[config.mk]
export PLATFORM = ihp-sg13g2
export DESIGN_NAME = frame_bank_scheduler_flat
export DESIGN_NICKNAME = d
export VERILOG_FILES = /design/src/rtl/frame_bank_scheduler_if.sv /design/src/rtl/frame_bank_scheduler.sv /design/src/flat_wrapper.sv
export SDC_FILE = /design/constraint.sdc
export NUM_CORES = 1
export LEC_CHECK = 0
export CAP_MARGIN = 20
export CELL_PAD_IN_SITES_DETAIL_PLACEMENT = 0
export CELL_PAD_IN_SITES_GLOBAL_PLACEMENT = 1
export CORE_MARGIN = 20
export CORE_UTILIZATION = 40
export DETAILED_ROUTE_END_ITERATION = 10
export DONT_BUFFER_PORTS = 1
export PLACE_DENSITY = 0.74
export REMOVE_ABC_BUFFERS = 1
export SLEW_MARGIN = 20
export SYNTH_ARGS = -nofsm -noshare
export SYNTH_HDL_FRONTEND = slang
export SYNTH_SLANG_ARGS = --single-unit
[constraint.sdc]
create_clock -name Cclk -period 1.5 [get_ports Cclk]
set_clock_uncertainty 0.05 [all_clocks]
set_input_delay 0 -clock Cclk [delete_from_list [all_inputs] [get_ports Cclk]]
set_output_delay 0 -clock Cclk [all_outputs]
set_load 0.01 [all_outputs]
[src/rtl/frame_bank_scheduler_if.sv]
// Pulse inputs and bank/status outputs of the triple-buffer frame bank scheduler.
// The slave modport is the scheduler; the master modport is whatever drives the pulses.
interface frame_bank_scheduler_if #(
  parameter int ADDR_W = 20,
  parameter int CNT_W  = 16
);
  logic              wr_sof;
  logic              wr_eof;
  logic              rd_sof;
  logic [1:0]        wr_bank;
  logic [1:0]        rd_bank;
  logic [ADDR_W-1:0] wr_base;
  logic [ADDR_W-1:0] rd_base;
  logic              wr_active;
  logic              rd_valid;
  logic [CNT_W-1:0]  drop_cnt;
  logic [CNT_W-1:0]  abort_cnt;
  logic [CNT_W-1:0]  repeat_cnt;

  modport slave (
    input  wr_sof, wr_eof, rd_sof,
    output wr_bank, rd_bank, wr_base, rd_base, wr_active, rd_valid,
           drop_cnt, abort_cnt, repeat_cnt
  );

  modport master (
    output wr_sof, wr_eof, rd_sof,
    input  wr_bank, rd_bank, wr_base, rd_base, wr_active, rd_valid,
           drop_cnt, abort_cnt, repeat_cnt
  );
endinterface

[src/rtl/frame_bank_scheduler.sv]
// Triple-buffer bank scheduler: rotates writer, ready and reader banks so the
// display only ever reads a fully written frame. All outputs are registered.
module frame_bank_scheduler #(
  parameter int FRAME_WORDS = 153600,
  parameter int ADDR_W      = 20,
  parameter int CNT_W       = 16
) (
  input  logic                   Cclk,
  input  logic                   rstn,
  frame_bank_scheduler_if.slave  bus
);

  typedef enum logic {W_IDLE, W_ACTIVE} wstate_e;

  wstate_e           wstate_q, wstate_d;
  logic [1:0]        wr_bank_q, wr_bank_d;
  logic [1:0]        ready_bank_q, ready_bank_d;
  logic [1:0]        rd_bank_q, rd_bank_d;
  logic              ready_valid_q, ready_valid_d;
  logic              rd_valid_q, rd_valid_d;
  logic [ADDR_W-1:0] wr_base_q, wr_base_d;
  logic [ADDR_W-1:0] rd_base_q, rd_base_d;
  logic [CNT_W-1:0]  drop_cnt_q, drop_cnt_d;
  logic [CNT_W-1:0]  abort_cnt_q, abort_cnt_d;
  logic [CNT_W-1:0]  repeat_cnt_q, repeat_cnt_d;
  logic              complete;

  function automatic logic [ADDR_W-1:0] base_of(input logic [1:0] idx);
    case (idx)
      2'd1:    base_of = ADDR_W'(FRAME_WORDS);
      2'd2:    base_of = ADDR_W'(2 * FRAME_WORDS);
      default: base_of = '0;
    endcase
  endfunction

  function automatic logic [CNT_W-1:0] sat_inc(input logic [CNT_W-1:0] c);
    sat_inc = (&c) ? c : c + 1'b1;
  endfunction

  assign complete = (wstate_q == W_ACTIVE) && bus.wr_eof;

  always_comb begin
    wstate_d      = wstate_q;
    wr_bank_d     = wr_bank_q;
    ready_bank_d  = ready_bank_q;
    rd_bank_d     = rd_bank_q;
    ready_valid_d = ready_valid_q;
    rd_valid_d    = rd_valid_q;
    drop_cnt_d    = drop_cnt_q;
    abort_cnt_d   = abort_cnt_q;
    repeat_cnt_d  = repeat_cnt_q;

    if (complete && bus.rd_sof) begin
      // Reader grabs the just-finished frame; the stale ready frame stays parked.
      rd_bank_d     = wr_bank_q;
      wr_bank_d     = rd_bank_q;
      ready_valid_d = 1'b0;
      rd_valid_d    = 1'b1;
      if (ready_valid_q) drop_cnt_d = sat_inc(drop_cnt_q);
    end else if (complete) begin
      wr_bank_d     = ready_bank_q;
      ready_bank_d  = wr_bank_q;
      ready_valid_d = 1'b1;
      if (ready_valid_q) drop_cnt_d = sat_inc(drop_cnt_q);
    end else if (bus.rd_sof) begin
      if (ready_valid_q) begin
        rd_bank_d     = ready_bank_q;
        ready_bank_d  = rd_bank_q;
        ready_valid_d = 1'b0;
        rd_valid_d    = 1'b1;
      end else if (rd_valid_q) begin
        repeat_cnt_d = sat_inc(repeat_cnt_q);
      end
    end

    case (wstate_q)
      W_IDLE:   if (bus.wr_sof) wstate_d = W_ACTIVE;
      W_ACTIVE: begin
        if (bus.wr_eof)      wstate_d = bus.wr_sof ? W_ACTIVE : W_IDLE;
        else if (bus.wr_sof) abort_cnt_d = sat_inc(abort_cnt_q);
      end
      default:  wstate_d = W_IDLE;
    endcase

    wr_base_d = base_of(wr_bank_d);
    rd_base_d = base_of(rd_bank_d);
  end

  always_ff @(posedge Cclk or negedge rstn) begin
    if (!rstn) begin
      wstate_q      <= W_IDLE;
      wr_bank_q     <= 2'd0;
      ready_bank_q  <= 2'd1;
      rd_bank_q     <= 2'd2;
      ready_valid_q <= 1'b0;
      rd_valid_q    <= 1'b0;
      wr_base_q     <= '0;
      rd_base_q     <= ADDR_W'(2 * FRAME_WORDS);
      drop_cnt_q    <= '0;
      abort_cnt_q   <= '0;
      repeat_cnt_q  <= '0;
    end else begin
      wstate_q      <= wstate_d;
      wr_bank_q     <= wr_bank_d;
      ready_bank_q  <= ready_bank_d;
      rd_bank_q     <= rd_bank_d;
      ready_valid_q <= ready_valid_d;
      rd_valid_q    <= rd_valid_d;
      wr_base_q     <= wr_base_d;
      rd_base_q     <= rd_base_d;
      drop_cnt_q    <= drop_cnt_d;
      abort_cnt_q   <= abort_cnt_d;
      repeat_cnt_q  <= repeat_cnt_d;
    end
  end

  assign bus.wr_bank    = wr_bank_q;
  assign bus.rd_bank    = rd_bank_q;
  assign bus.wr_base    = wr_base_q;
  assign bus.rd_base    = rd_base_q;
  assign bus.wr_active  = (wstate_q == W_ACTIVE);
  assign bus.rd_valid   = rd_valid_q;
  assign bus.drop_cnt   = drop_cnt_q;
  assign bus.abort_cnt  = abort_cnt_q;
  assign bus.repeat_cnt = repeat_cnt_q;

endmodule

[src/flat_wrapper.sv]
// flat-port wrapper written by rule: the top's interface ports become plain ports
module frame_bank_scheduler_flat 
#(
  parameter int FRAME_WORDS = 153600,
  parameter int ADDR_W      = 20,
  parameter int CNT_W       = 16
)
  (Cclk, rstn, bus_wr_sof, bus_wr_eof, bus_rd_sof, bus_wr_bank, bus_rd_bank, bus_wr_base, bus_rd_base, bus_wr_active, bus_rd_valid, bus_drop_cnt, bus_abort_cnt, bus_repeat_cnt);
  frame_bank_scheduler_if #(.ADDR_W(ADDR_W), .CNT_W(CNT_W)) bus_i ();
  input  logic Cclk;
  input  logic rstn;
  input wire logic [$bits(bus_i.wr_sof)-1:0] bus_wr_sof;
  input wire logic [$bits(bus_i.wr_eof)-1:0] bus_wr_eof;
  input wire logic [$bits(bus_i.rd_sof)-1:0] bus_rd_sof;
  output wire logic [$bits(bus_i.wr_bank)-1:0] bus_wr_bank;
  output wire logic [$bits(bus_i.rd_bank)-1:0] bus_rd_bank;
  output wire logic [$bits(bus_i.wr_base)-1:0] bus_wr_base;
  output wire logic [$bits(bus_i.rd_base)-1:0] bus_rd_base;
  output wire logic [$bits(bus_i.wr_active)-1:0] bus_wr_active;
  output wire logic [$bits(bus_i.rd_valid)-1:0] bus_rd_valid;
  output wire logic [$bits(bus_i.drop_cnt)-1:0] bus_drop_cnt;
  output wire logic [$bits(bus_i.abort_cnt)-1:0] bus_abort_cnt;
  output wire logic [$bits(bus_i.repeat_cnt)-1:0] bus_repeat_cnt;
  assign bus_i.wr_sof = bus_wr_sof;
  assign bus_i.wr_eof = bus_wr_eof;
  assign bus_i.rd_sof = bus_rd_sof;
  assign bus_wr_bank = bus_i.wr_bank;
  assign bus_rd_bank = bus_i.rd_bank;
  assign bus_wr_base = bus_i.wr_base;
  assign bus_rd_base = bus_i.rd_base;
  assign bus_wr_active = bus_i.wr_active;
  assign bus_rd_valid = bus_i.rd_valid;
  assign bus_drop_cnt = bus_i.drop_cnt;
  assign bus_abort_cnt = bus_i.abort_cnt;
  assign bus_repeat_cnt = bus_i.repeat_cnt;
  frame_bank_scheduler #(.FRAME_WORDS(FRAME_WORDS), .ADDR_W(ADDR_W), .CNT_W(CNT_W)) u_core (.Cclk(Cclk), .rstn(rstn), .bus(bus_i));
endmodule
Word level (Yosys, flattened, before mapping)
Index checks and enable logic that the tools add are counted.

Add/sub/neg operators: 3. Equality and inequality tests: 5. Muxes and demuxes: 25. Bitwise operators: 7. Reductions and logical operators: 15.

Operators by type and width (count): case mux 19 bit (2 select lines) (2); 2-to-1 mux 16 bit (4); adder 16 x 1 -> 16 bit (second input constant) (3); AND reduction 16 bit (3); 2-to-1 mux 2 bit (9); nonzero test 2 bit (5); 2-to-1 mux 1 bit (9); inverter 1 bit (7); AND reduction 3 bit (2); AND reduction 6 bit (1); == test 2 x 1 -> 1 bit (second input constant) (2); == test 2 bit (second input constant) (2); AND reduction 4 bit (1); nonzero test 3 bit (1); logical AND 1 bit (2); != test 2 bit (second input constant) (1); case mux 1 bit (2 select lines) (1).

Bits in registers: 95. Bits of input ports: 5. Word-level logic and storage cells: 66.

Logic depth before layout (Yosys ltp)
Gate-level depths: netlist (run 1).

Word-level depth: 6. Depth in mapped cells: 5. Mapped depth without buffers: 4.

Worst setup path after synthesis (run 1)
No wires, ideal clock.

Path kind: register to register. Start: reg u_core.abort_cnt_q[1], in the netlist u_core.bus.abort_cnt[1]. End: reg u_core.abort_cnt_q[13], in the netlist u_core.bus.abort_cnt[13]. Library setup time: 0.122 ns. Arrival: 0.982 ns. Data required time: 1.328 ns. Path slack: 0.346 ns. Cell stages (with the launch flop): 5. Buffers on the path: 0. Period minus slack after synthesis: 1.154 ns. Cells stage by stage: dfrbpq_1 nand4_1 or4_1 nor3_2 mux2_1.

Word-level cells in the longest chain between the ends: 3. Elaborated cells between the ends (all ways): 4. Those cells by class: add/sub (1); bitwise (1); reduce/logical (2).

RTL lines: from (decl) (line frame_bank_scheduler.sv:24) `logic [CNT_W-1:0] abort_cnt_q, abort_cnt_d;`; from (signal assigned) (line frame_bank_scheduler.sv:112) `abort_cnt_q <= abort_cnt_d;`; branches (longest 3 deep; another with adder 16 x 1 -> 16 bit).

Parallel ways; which one is timed is not known. A chain may end at the register's enable or synchronous reset.

Final worst setup path (run 1)
Start: reg u_core.drop_cnt_q[8], in the netlist u_core.bus.drop_cnt[8]. End: reg u_core.drop_cnt_q[14], in the netlist u_core.bus.drop_cnt[14].

Word-level cells in the longest chain between the ends: 5. Elaborated cells between the ends (all ways): 6. Those cells by class: add/sub (1); mux (4); reduce/logical (1).

RTL lines: from (decl) (line frame_bank_scheduler.sv:23) `logic [CNT_W-1:0] drop_cnt_q, drop_cnt_d;`; from (signal assigned) (line frame_bank_scheduler.sv:111) `drop_cnt_q <= drop_cnt_d;`; adder 16 x 1 -> 16 bit / AND reduction 16 bit (equally long branches) (line frame_bank_scheduler.sv:37) `sat_inc = (&c) ? c : c + 1'b1;`; 2-to-1 mux 16 bit (*) (line frame_bank_scheduler.sv:37); 2-to-1 mux 16 bit (*) (line frame_bank_scheduler.sv:59, frame_bank_scheduler.sv:64); 2-to-1 mux 16 bit (line frame_bank_scheduler.sv:60) `end else if (complete) begin`; 2-to-1 mux 16 bit (*) (line frame_bank_scheduler.sv:53) `if (complete && bus.rd_sof) begin`.

Every way passes the cells marked *; elsewhere a longest branch is shown, timed or not. The select of a mux whose other input is x is not followed.

==> results of run 1 <==
==> where the power goes <==
part,internal [mW],switching [mW],total [mW]
Sequential,2.69,0.310,3.00
Combinational,0.167,0.237,0.404
Clock,0.803,0.450,1.25
Total,3.66,0.998,4.65
==> per-layer routing <==
metal	share of wire [%]	global-route usage (%)	wire length, um	vias up
Metal4	0.83	0	81	0
Metal1	-	-	-	1134
Metal2	53	13.7	5210	978
Metal3	46	8.69	4490	20
Metal5	0	0	0	-
==> worst max-delay path by stage <==
stage | to | slack (ns) | cells after the start
2_1_floorplan | u_core.bus.abort_cnt[13] | 0.25 | 4
3_3_place_gp | u_core.bus.drop_cnt[13] | 0.21 | 4
3_5_place_dp | u_core.bus.drop_cnt[14] | 0.18 | 4
4_1_cts | u_core.bus.drop_cnt[14] | 0.17 | 4
5_1_grt | u_core.bus.repeat_cnt[3] | 0.08 | 4
6_report | u_core.bus.drop_cnt[14] | 0.21 | 4
==> critical path, delay by kind of cell (launching register included) <==
kind	cells	cell delay (ns)
simple gates	3	0.73
mux	1	0.15
flops	1	0.24
==> per-stage QoR <==
step                      hold WS, ns  setup slack (ns)  cell area, um2  cells
after floorplan               0.00585             0.252            5480    311
after global placement         0.0134             0.208            5540    320
after detailed placement       0.0166             0.182            5540    320
after CTS                      -0.257             0.171            6010    342
after global routing           0.0395            0.0757            6080    346
final                          0.0183             0.210            6080    346
==> cells in the mapped netlist (all sizes together) (2+ instances only) <==
cell type | instances | share of area [%]
nand2b | 9 | 1.5
nor4 | 12 | 2.9
mux2 | 7 | 2.3
xor2 | 16 | 4.2
a21o | 4 | 0.91
nand3 | 19 | 3.1
nand4 | 10 | 1.9
o21ai | 8 | 1.3
a22oi | 2 | 0.39
inv | 22 | 2.1
buf | 40 | 5.3
and4 | 2 | 0.52
xnor2 | 9 | 2.3
nor3 | 14 | 2.8
nand2 | 18 | 2.3
nor2 | 27 | 3.6
a21oi | 25 | 4.2
dfrbpq | 63 | 55
and2 | 7 | 1.1
nor2b | 4 | 0.65
or2 | 4 | 0.65
==> cell families (layout without fill, tap and decap cells) <==
| family | Yosys count | count (layout) | share of synthesized area (%) |
|---|---|---|---|
| AO/OA/AOI/OAI | 39 | 39 | 6.75 |
| XOR/XNOR | 25 | 25 | 6.49 |
| buffers and inverters | 62 | 57 | 7.40 |
| multiplexers | 7 | 7 | 2.27 |
| other | 1 | 26 | 0.130 |
| flip-flops | 63 | 63 | 55.2 |
| AND/OR/NAND/NOR | 129 | 129 | 21.8 |
==> layout by cell type, fill, tap and decap left out, types with 3 or more instances in the layout <==
cell type / synthesis / final
nand2b_1: 9 / 9
or2_1: 4 / 4
nor3_2: 4 / 4
nand2_1: 18 / 18
and2_1: 7 / 7
xnor2_1: 9 / 9
tielo: 1 / 26
dlygate4sd3_1: 0 / 5
nor3_1: 10 / 10
inv_1: 22 / 23
a21o_1: 4 / 4
a21oi_1: 24 / 24
buf_8: 0 / 16
dfrbpq_1: 63 / 63
nor2b_1: 4 / 4
buf_1: 38 / 11
nand3_1: 19 / 19
nand4_1: 10 / 10
nor4_2: 3 / 3
xor2_1: 16 / 16
mux2_1: 7 / 7
nor4_1: 9 / 9
nor2_1: 26 / 26
o21ai_1: 8 / 8
==> timing repair <==
| item | 4_1_cts | 5_1_grt |
|---|---|---|
| hold buffers | 4 | 2 |
| endpoints found under the hold margin | 92 | 63 |
| setup buffers | 0 | 0 |
==> cell type report <==
class	count	area [um2]
Clock buffer	17	392
Clock inverter	1	5.44
Fill cell	757	7250
Inverter	22	120
Multi-Input combinational cell	200	2080
Sequential cell	63	3090
Tie cell	26	189
Timing Repair Buffer	17	207
==> sequential cells by signal, indices dropped and copies added, names as in the netlist <==
| name | count |
|---|---|
| u_core.bus.repeat_cnt | 16 |
| u_core.bus.rd_base | 3 |
| u_core.bus.abort_cnt | 16 |
| u_core.bus.wr_bank | 2 |
| u_core.ready_valid_q | 1 |
| u_core.ready_bank_q | 2 |
| u_core.bus.rd_bank | 2 |
| u_core.bus.wr_active | 1 |
| u_core.bus.wr_base | 3 |
| u_core.bus.drop_cnt | 16 |
| u_core.bus.rd_valid | 1 |
==> metrics.txt, run 1 <==
status complete, but fails checks; failing checks max-fanout violations; final setup fails 0; Netlist cell types 30; Port Buffers 0; maxcap violations 0; total power 4.65 mW; fin crit share 86.0%; H-tree depth 4; clock sinks 63; vias per cell 6.16; Residual DRC 0; total wire length 9780 um; CTS tree built; max-fanout violation count 2; Slew Limit Headroom 87.8%; via count 2132; DR iter-0 viols 81; grt ovf 0; worst-path fanout max 5; critical setup path kind flip-flop to flip-flop; # diodes 0; Initial Util 41.9%; reg2reg path depth 4; Hold EP u_core.ready_bank_q[1]; GRT Total Usage 5.46%; YS warnings 1; nets 352; crit-path cells nand4_1 > nor4_2 > nand3_1 > mux2_1; worst skew pair latency 0.33 ns; fraction of layout instances using a drive strength above 1 7.80%; hold path start bus_wr_eof; worst path required time 1.66 ns; initial antenna violation count 0; Tightest Pin Transition 0.305 ns; register bit total from synthesis 63; drt pass-1 iters 4; Peak VDD IR 5.54 mV; largest net degree at the start of global routing 64; Synth Area per Inst 17.2 um2; synthesized area 5590 um2; Max stage delay on crit path 0.30 ns; first-pass GRT wire length 14700 um; Slew Limit Fails 0; clk root buf buf_4; Post-DRT Antenna Nets 0; RePlAce Congestion 0.530; IO Pins 99; die area 25000 um2; f_max 0.775 GHz; FF-to-FF setup slack 0.21 ns; post-layout util 45.6%; site row count 30; Die W 158 um; Area growth, synth to finish 8.79%; DP HPWL 7280 um; sequential area share after synthesis 55.2%; core box area 13300 um2; routed length per placed instance 28.3 um; Crit. Startpoint u_core.bus.drop_cnt[8]; CTS Buffer Depth 2; Critical Path Slowest Stage Cell nor4_2; Hold WC Path Type primary input to flip-flop; well tap count 0; worst path arrival time 1.45 ns; cell count after synthesis 326; WHS Path Cells 5; R2R Path Start u_core.bus.drop_cnt[8]; min Tclk post-route 1.29 ns; Pwr Density 765 nW/um2; Setup TNS 0 ns; unrepaired setup endpoints after global routing no; CP endpoint kind flip-flop; vias in the first global route 2163; leakage 488 nW; clk slew on worst S/H paths 0.03 ns; Reg-to-Reg End u_core.bus.drop_cnt[14]; CP Launch Type flip-flop; post_cts resized 0; Final Hold Viols 0; die height 158 um; Synth Flop Type dfrbpq_1; Num CTS Buffers 17
Power figures use the tool's default switching activity.
==> run 2, diff against run 1 <==
==> constraint.sdc (replaced) <==
create_clock -name Cclk -period 1.5 [get_ports Cclk]
set_clock_uncertainty 0.05 [all_clocks]
set_input_delay 0.15 -clock Cclk [delete_from_list [all_inputs] [get_ports Cclk]]
set_output_delay 0.15 -clock Cclk [all_outputs]
set_load 0.01 [all_outputs]
==> metrics.txt, run 2 (synthesis results as in run 1) <==
DR iter-0 viols 84 (+3.7%); final setup fails 0 (unchanged); worst path required time 1.66 ns (about the same); max-fanout violation count 2 (unchanged); fillers 757 (unchanged); Metal3 global-route usage 8.76% (+0.072 points); worst path arrival time 1.45 ns (about the same); total wire length 9790 um (about the same); Tightest Pin Transition 0.320 ns (+0.0154 ns); die area 25000 um2 (unchanged); die height 158 um (unchanged); failing checks max-fanout violations; Peak VDD IR 5.54 mV (about the same); critical setup path kind flip-flop to flip-flop; f_max 0.775 GHz (about the same); GR Util Metal4 0% (unchanged); DP HPWL 7280 um (unchanged); Residual DRC 0 (unchanged); min Tclk post-route 1.29 ns (-0.000205 ns); CP endpoint kind flip-flop; worst-path fanout max 5 (unchanged); fraction of layout instances using a drive strength above 1 7.85% (+0.045 points); routed length per placed instance 28.5 um (+0.67%); drt pass-1 iters 4 (unchanged); clk root buf buf_4; maxcap violations 0 (unchanged); CP Launch Type flip-flop; grt ovf 0 (unchanged); Port Buffers 0 (unchanged); core box area 13300 um2 (unchanged); routed wire length on Metal4 25 um (-69%); GR Util Metal2 13.6% (-0.11 points); clock sinks 63 (unchanged); GRT Total Usage 5.45% (about the same); Initial Util 41.9% (unchanged); largest net degree at the start of global routing 64 (unchanged); Num CTS Buffers 17 (unchanged); leakage 489 nW (+0.20%); clk slew on worst S/H paths 0.03 ns (about the same); Die W 158 um (unchanged); # diodes 0 (unchanged); most frequent cells in the layout dfrbpq_1 (63), nor2_1 (26), tielo (26); unrepaired setup endpoints after global routing no; first-pass GRT wire length 14700 um (unchanged); nets 350 (-0.57%); Hold WC Path Type primary input to flip-flop; vias per cell 6.14 (-0.31%); initial antenna violation count 0 (unchanged); # Post-CTS Setup Buffers 0 (unchanged); Slew Limit Headroom 87.2% (-0.62 points); CTS tree built; Pwr Density 767 nW/um2 (+0.20%); H-tree depth 4 (unchanged); most common cell after layout, fill and taps aside dfrbpq_1; GRT Max-Usage Layer Metal2; site row count 30 (unchanged); Setup TNS 0 ns (unchanged); worst skew pair latency 0.33 ns (about the same); well tap count 0 (unchanged); CTS Buffer Depth 2 (unchanged); fin crit share 86.0% (about the same); # hold bufs at CTS 3 (-1); Slew Limit Fails 0 (unchanged); via count 2113 (-0.89%); RePlAce Congestion 0.530 (unchanged); vias in the first global route 2166 (+0.14%); IO Pins 99 (unchanged); wl on Metal2 5310 um (+1.9%); Post-DRT Antenna Nets 0 (unchanged); post_cts resized 0 (unchanged); Final Hold Viols 0 (unchanged); Metal3 wire len 4460 um (-0.76%); Area growth, synth to finish 8.53%; hold_ws 0.0119 ns (-0.00642 ns); status complete, but fails checks
## run 2: where the power goes
group	internal, mW	total [mW]	switching (mW)
clock network	0.803	1.25	0.450
registers	2.69	3.00	0.313
logic	0.166	0.400	0.234
total	3.66	4.65	0.997
## run 2: layout make-up
class / instances / area, um2 / share of cell area, %
clock buffer: 17 / 392 / 6.46
clock inverter: 1 / 5.44 / 0.0897
inverter: 22 / 120 / 1.97
multi-input combinational: 200 / 2080 / 34.3
sequential: 63 / 3090 / 50.9
tie: 26 / 189 / 3.11
timing repair buffer: 15 / 192 / 3.17
## run 2: routing by layer
metal / vias to the layer above / part of all wire (%)
Metal4: 0 / 0.26
Metal3: 10 / 45
Metal1: 1132 / -
Metal5: - / 0
Metal2: 971 / 54
## run 2: stage by stage
stage / cells / util (%) / setup WS, ns / power [mW] / instance area [um2]
floorplan: 311 / - / 0.252 / 3.23 / 5480
global placement: 320 / 41.6 / 0.208 / 3.39 / 5540
detailed placement: 320 / 41.6 / 0.182 / 3.40 / 5540
CTS: 341 / 44.9 / 0.171 / 4.68 / 5990
global route: 344 / 45.5 / 0.0757 / 4.85 / 6070
finish: 344 / 45.5 / 0.210 / 4.65 / 6070
## run 2: worst max-delay path, stage by stage (launching register included)
cell and delay (ns):
dfrbpq_1 0.24, nand4_1 0.28, nor4_2 0.30, nand3_1 0.15, mux2_1 0.15
## run 2: worst paths after layout
path,from,to,slack [ns],cells past startpoint
setup / recovery,u_core.bus.drop_cnt[8],u_core.bus.drop_cnt[14],0.21,4
hold / removal,bus_rd_sof,u_core.bus.wr_bank[0],0.01,2
setup reg to reg,u_core.bus.drop_cnt[8],u_core.bus.drop_cnt[14],0.21,4
hold reg to reg,u_core.bus.drop_cnt[9],u_core.bus.drop_cnt[9],0.27,1
max in group asynchronous,rstn,u_core.bus.wr_base[15],0.90,2
min in group asynchronous,rstn,u_core.bus.drop_cnt[15],0.47,2
==> run 3, diff against run 2 <==
Settings changed: CTS_BUF_LIST set to sg13g2_buf_8.
==> metrics.txt, run 3 (synthesis results as in run 1) <==
largest net degree at the start of global routing 64 (unchanged); final setup fails 0 (unchanged); CTS tree built; total power 4.65 mW (about the same); Hold WC Path Type primary input to asynchronous set/reset pin; # diodes 0 (unchanged); drt pass-1 iters 4 (unchanged); fraction of layout instances using a drive strength above 1 7.60% (-0.25 points); Pwr Density 773 nW/um2 (+0.79%); status complete, but fails checks; unrepaired setup endpoints after global routing no; clk slew on worst S/H paths 0.03 ns (about the same); DR iter-0 viols 105 (+25%); core box area 13300 um2 (unchanged); Area growth, synth to finish 7.59%; total wire length 9760 um (-0.32%); post-layout util 45.1% (-0.39 points); hold_ws -0.0139 ns (-0.0258 ns); first-pass GRT wire length 14700 um (-0.49%); logic gate share of total power 8.1% (-0.5 points); initial antenna violation count 0 (unchanged); sequential fraction of design power 64.5% (about the same); Residual DRC 0 (unchanged); routed length per placed instance 28.5 um (+0.27%); Tightest Pin Transition 0.304 ns (-0.0158 ns); vias in the first global route 2170 (+0.18%); CP endpoint kind flip-flop; f_max 0.778 GHz (+0.27%); clk root buf buf_8; Net Sw Power 0.976 mW (-2.1%); # Post-CTS Setup Buffers 0 (unchanged); GRT Total Usage 5.43% (-0.024 points); area of the multi-input gates 2080 um2 (unchanged); fin crit share 85.7% (-0.24 points); placed cells 320 (unchanged); DP HPWL 7280 um (unchanged); internal power 3.67 mW (+0.46%); IO Pins 99 (unchanged); CTS Buffer Depth 2 (unchanged); leakage 491 nW (+0.52%); well tap count 0 (unchanged); fillers 758 (+0.13%); min Tclk post-route 1.29 ns (-0.00354 ns); FF/Latch Area 3090 um2 (unchanged); power share of the clock group 27.4% (+0.5 points); Placed Area 5540 um2 (unchanged); CP Launch Type flip-flop; failing checks negative hold slack, max-fanout violations; Peak VDD IR 5.52 mV (-0.30%); H-tree depth 4 (unchanged); crit-path cells nand4_1 > nor4_2 > nand3_1 > mux2_1; Final Non-Filler Cells 342 (-0.58%); sw frac 21.0% (-0.43 points); critical setup path kind flip-flop to flip-flop; RePlAce Congestion 0.530 (unchanged); Port Buffers 0 (unchanged); Setup TNS 0 ns (unchanged); grt ovf 0 (unchanged); die area 25000 um2 (unchanged); vias per cell 6.08 (-0.94%); most common cell after layout, fill and taps aside dfrbpq_1; nets 348 (-0.57%); via count 2081 (-1.5%); Slew Limit Fails 0 (unchanged); maxcap violations 0 (unchanged); worst skew pair latency 0.22 ns (-0.11 ns); Max stage delay on crit path 0.30 ns (about the same); Die W 158 um (unchanged); die height 158 um (unchanged); final instance area 6020 um2 (-0.87%); Slew Limit Headroom 87.9% (+0.63 points); Critical Path Slowest Stage Cell nor4_2; clock sinks 63 (unchanged); most frequent cells in the layout dfrbpq_1 (63), nor2_1 (26), tielo (26); Num CTS Buffers 17 (unchanged); worst path arrival time 1.34 ns (-0.11 ns); Initial Util 41.9% (unchanged); Post-DRT Antenna Nets 0 (unchanged); worst-path fanout max 5 (unchanged); worst path required time 1.55 ns (-0.11 ns); site row count 30 (unchanged); max-fanout violation count 2 (unchanged); Final Hold Viols 12 (+12)
run 3: cell count changes in the layout (fill, tap and decap cells not counted), sizes merged:
cell / before / now
dlygate4sd3: 5 / 4
buf: 27 / 26
run 3: cell type report:
type | instances | area share [%]
clock inverter | 1 | 0.0905
timing repair buffer | 13 | 2.17
inverter | 22 | 1.99
sequential | 63 | 51.3
multi-input combinational | 200 | 34.7
tie | 26 | 3.14
clock buffer | 17 | 6.66
run 3: metrics by stage:
stage          worst slack, ns  hold slack [ns]
2_1_floorplan            0.252            0.156
3_3_place_gp             0.208            0.163
3_5_place_dp             0.182            0.167
4_1_cts                  0.172          0.00226
5_1_grt                 0.0765           0.0138
6_report                 0.214          -0.0139
run 3: critical path, delay by kind of cell, from the launching register on:
family	cells	cell delay, ns
multiplexers	1	0.15
flip-flops	1	0.24
AND/OR/NAND/NOR	3	0.73
run 3: final timing paths:
kind,slack (ns),to,from,cells after the start
min in group Cclk,0.02,u_core.bus.wr_active,bus_wr_eof,2
min,-0.01,u_core.bus.drop_cnt[9],rstn,0
max in group asynchronous,0.78,u_core.bus.repeat_cnt[15],rstn,1
max,0.21,u_core.bus.drop_cnt[14],u_core.bus.drop_cnt[8],4
min reg2reg,0.27,u_core.bus.drop_cnt[9],u_core.bus.drop_cnt[9],1
max reg2reg,0.21,u_core.bus.drop_cnt[14],u_core.bus.drop_cnt[8],4
run 3: what timing repair did:
item	CTS	global route
endpoints found under the hold margin	4	6
hold buffers	2	2
gates resized for setup	0	0
run 3: per-layer routing:
layer	wire, um	track usage [%]
Metal2	5290	13.5
Metal3	4440	8.72
Metal4	23	0
Metal5	0	0
run 3: power groups by stage:
stage | registers, mW | clock network (mW) | logic [mW]
5_1_grt | 3.04 | 1.37 | 0.433
3_5_place_dp | 3.04 | 0 | 0.360
4_1_cts | 3.02 | 1.31 | 0.368
3_3_place_gp | 3.03 | 0 | 0.353
2_1_floorplan | 2.93 | 0 | 0.301
6_report | 3.00 | 1.27 | 0.375
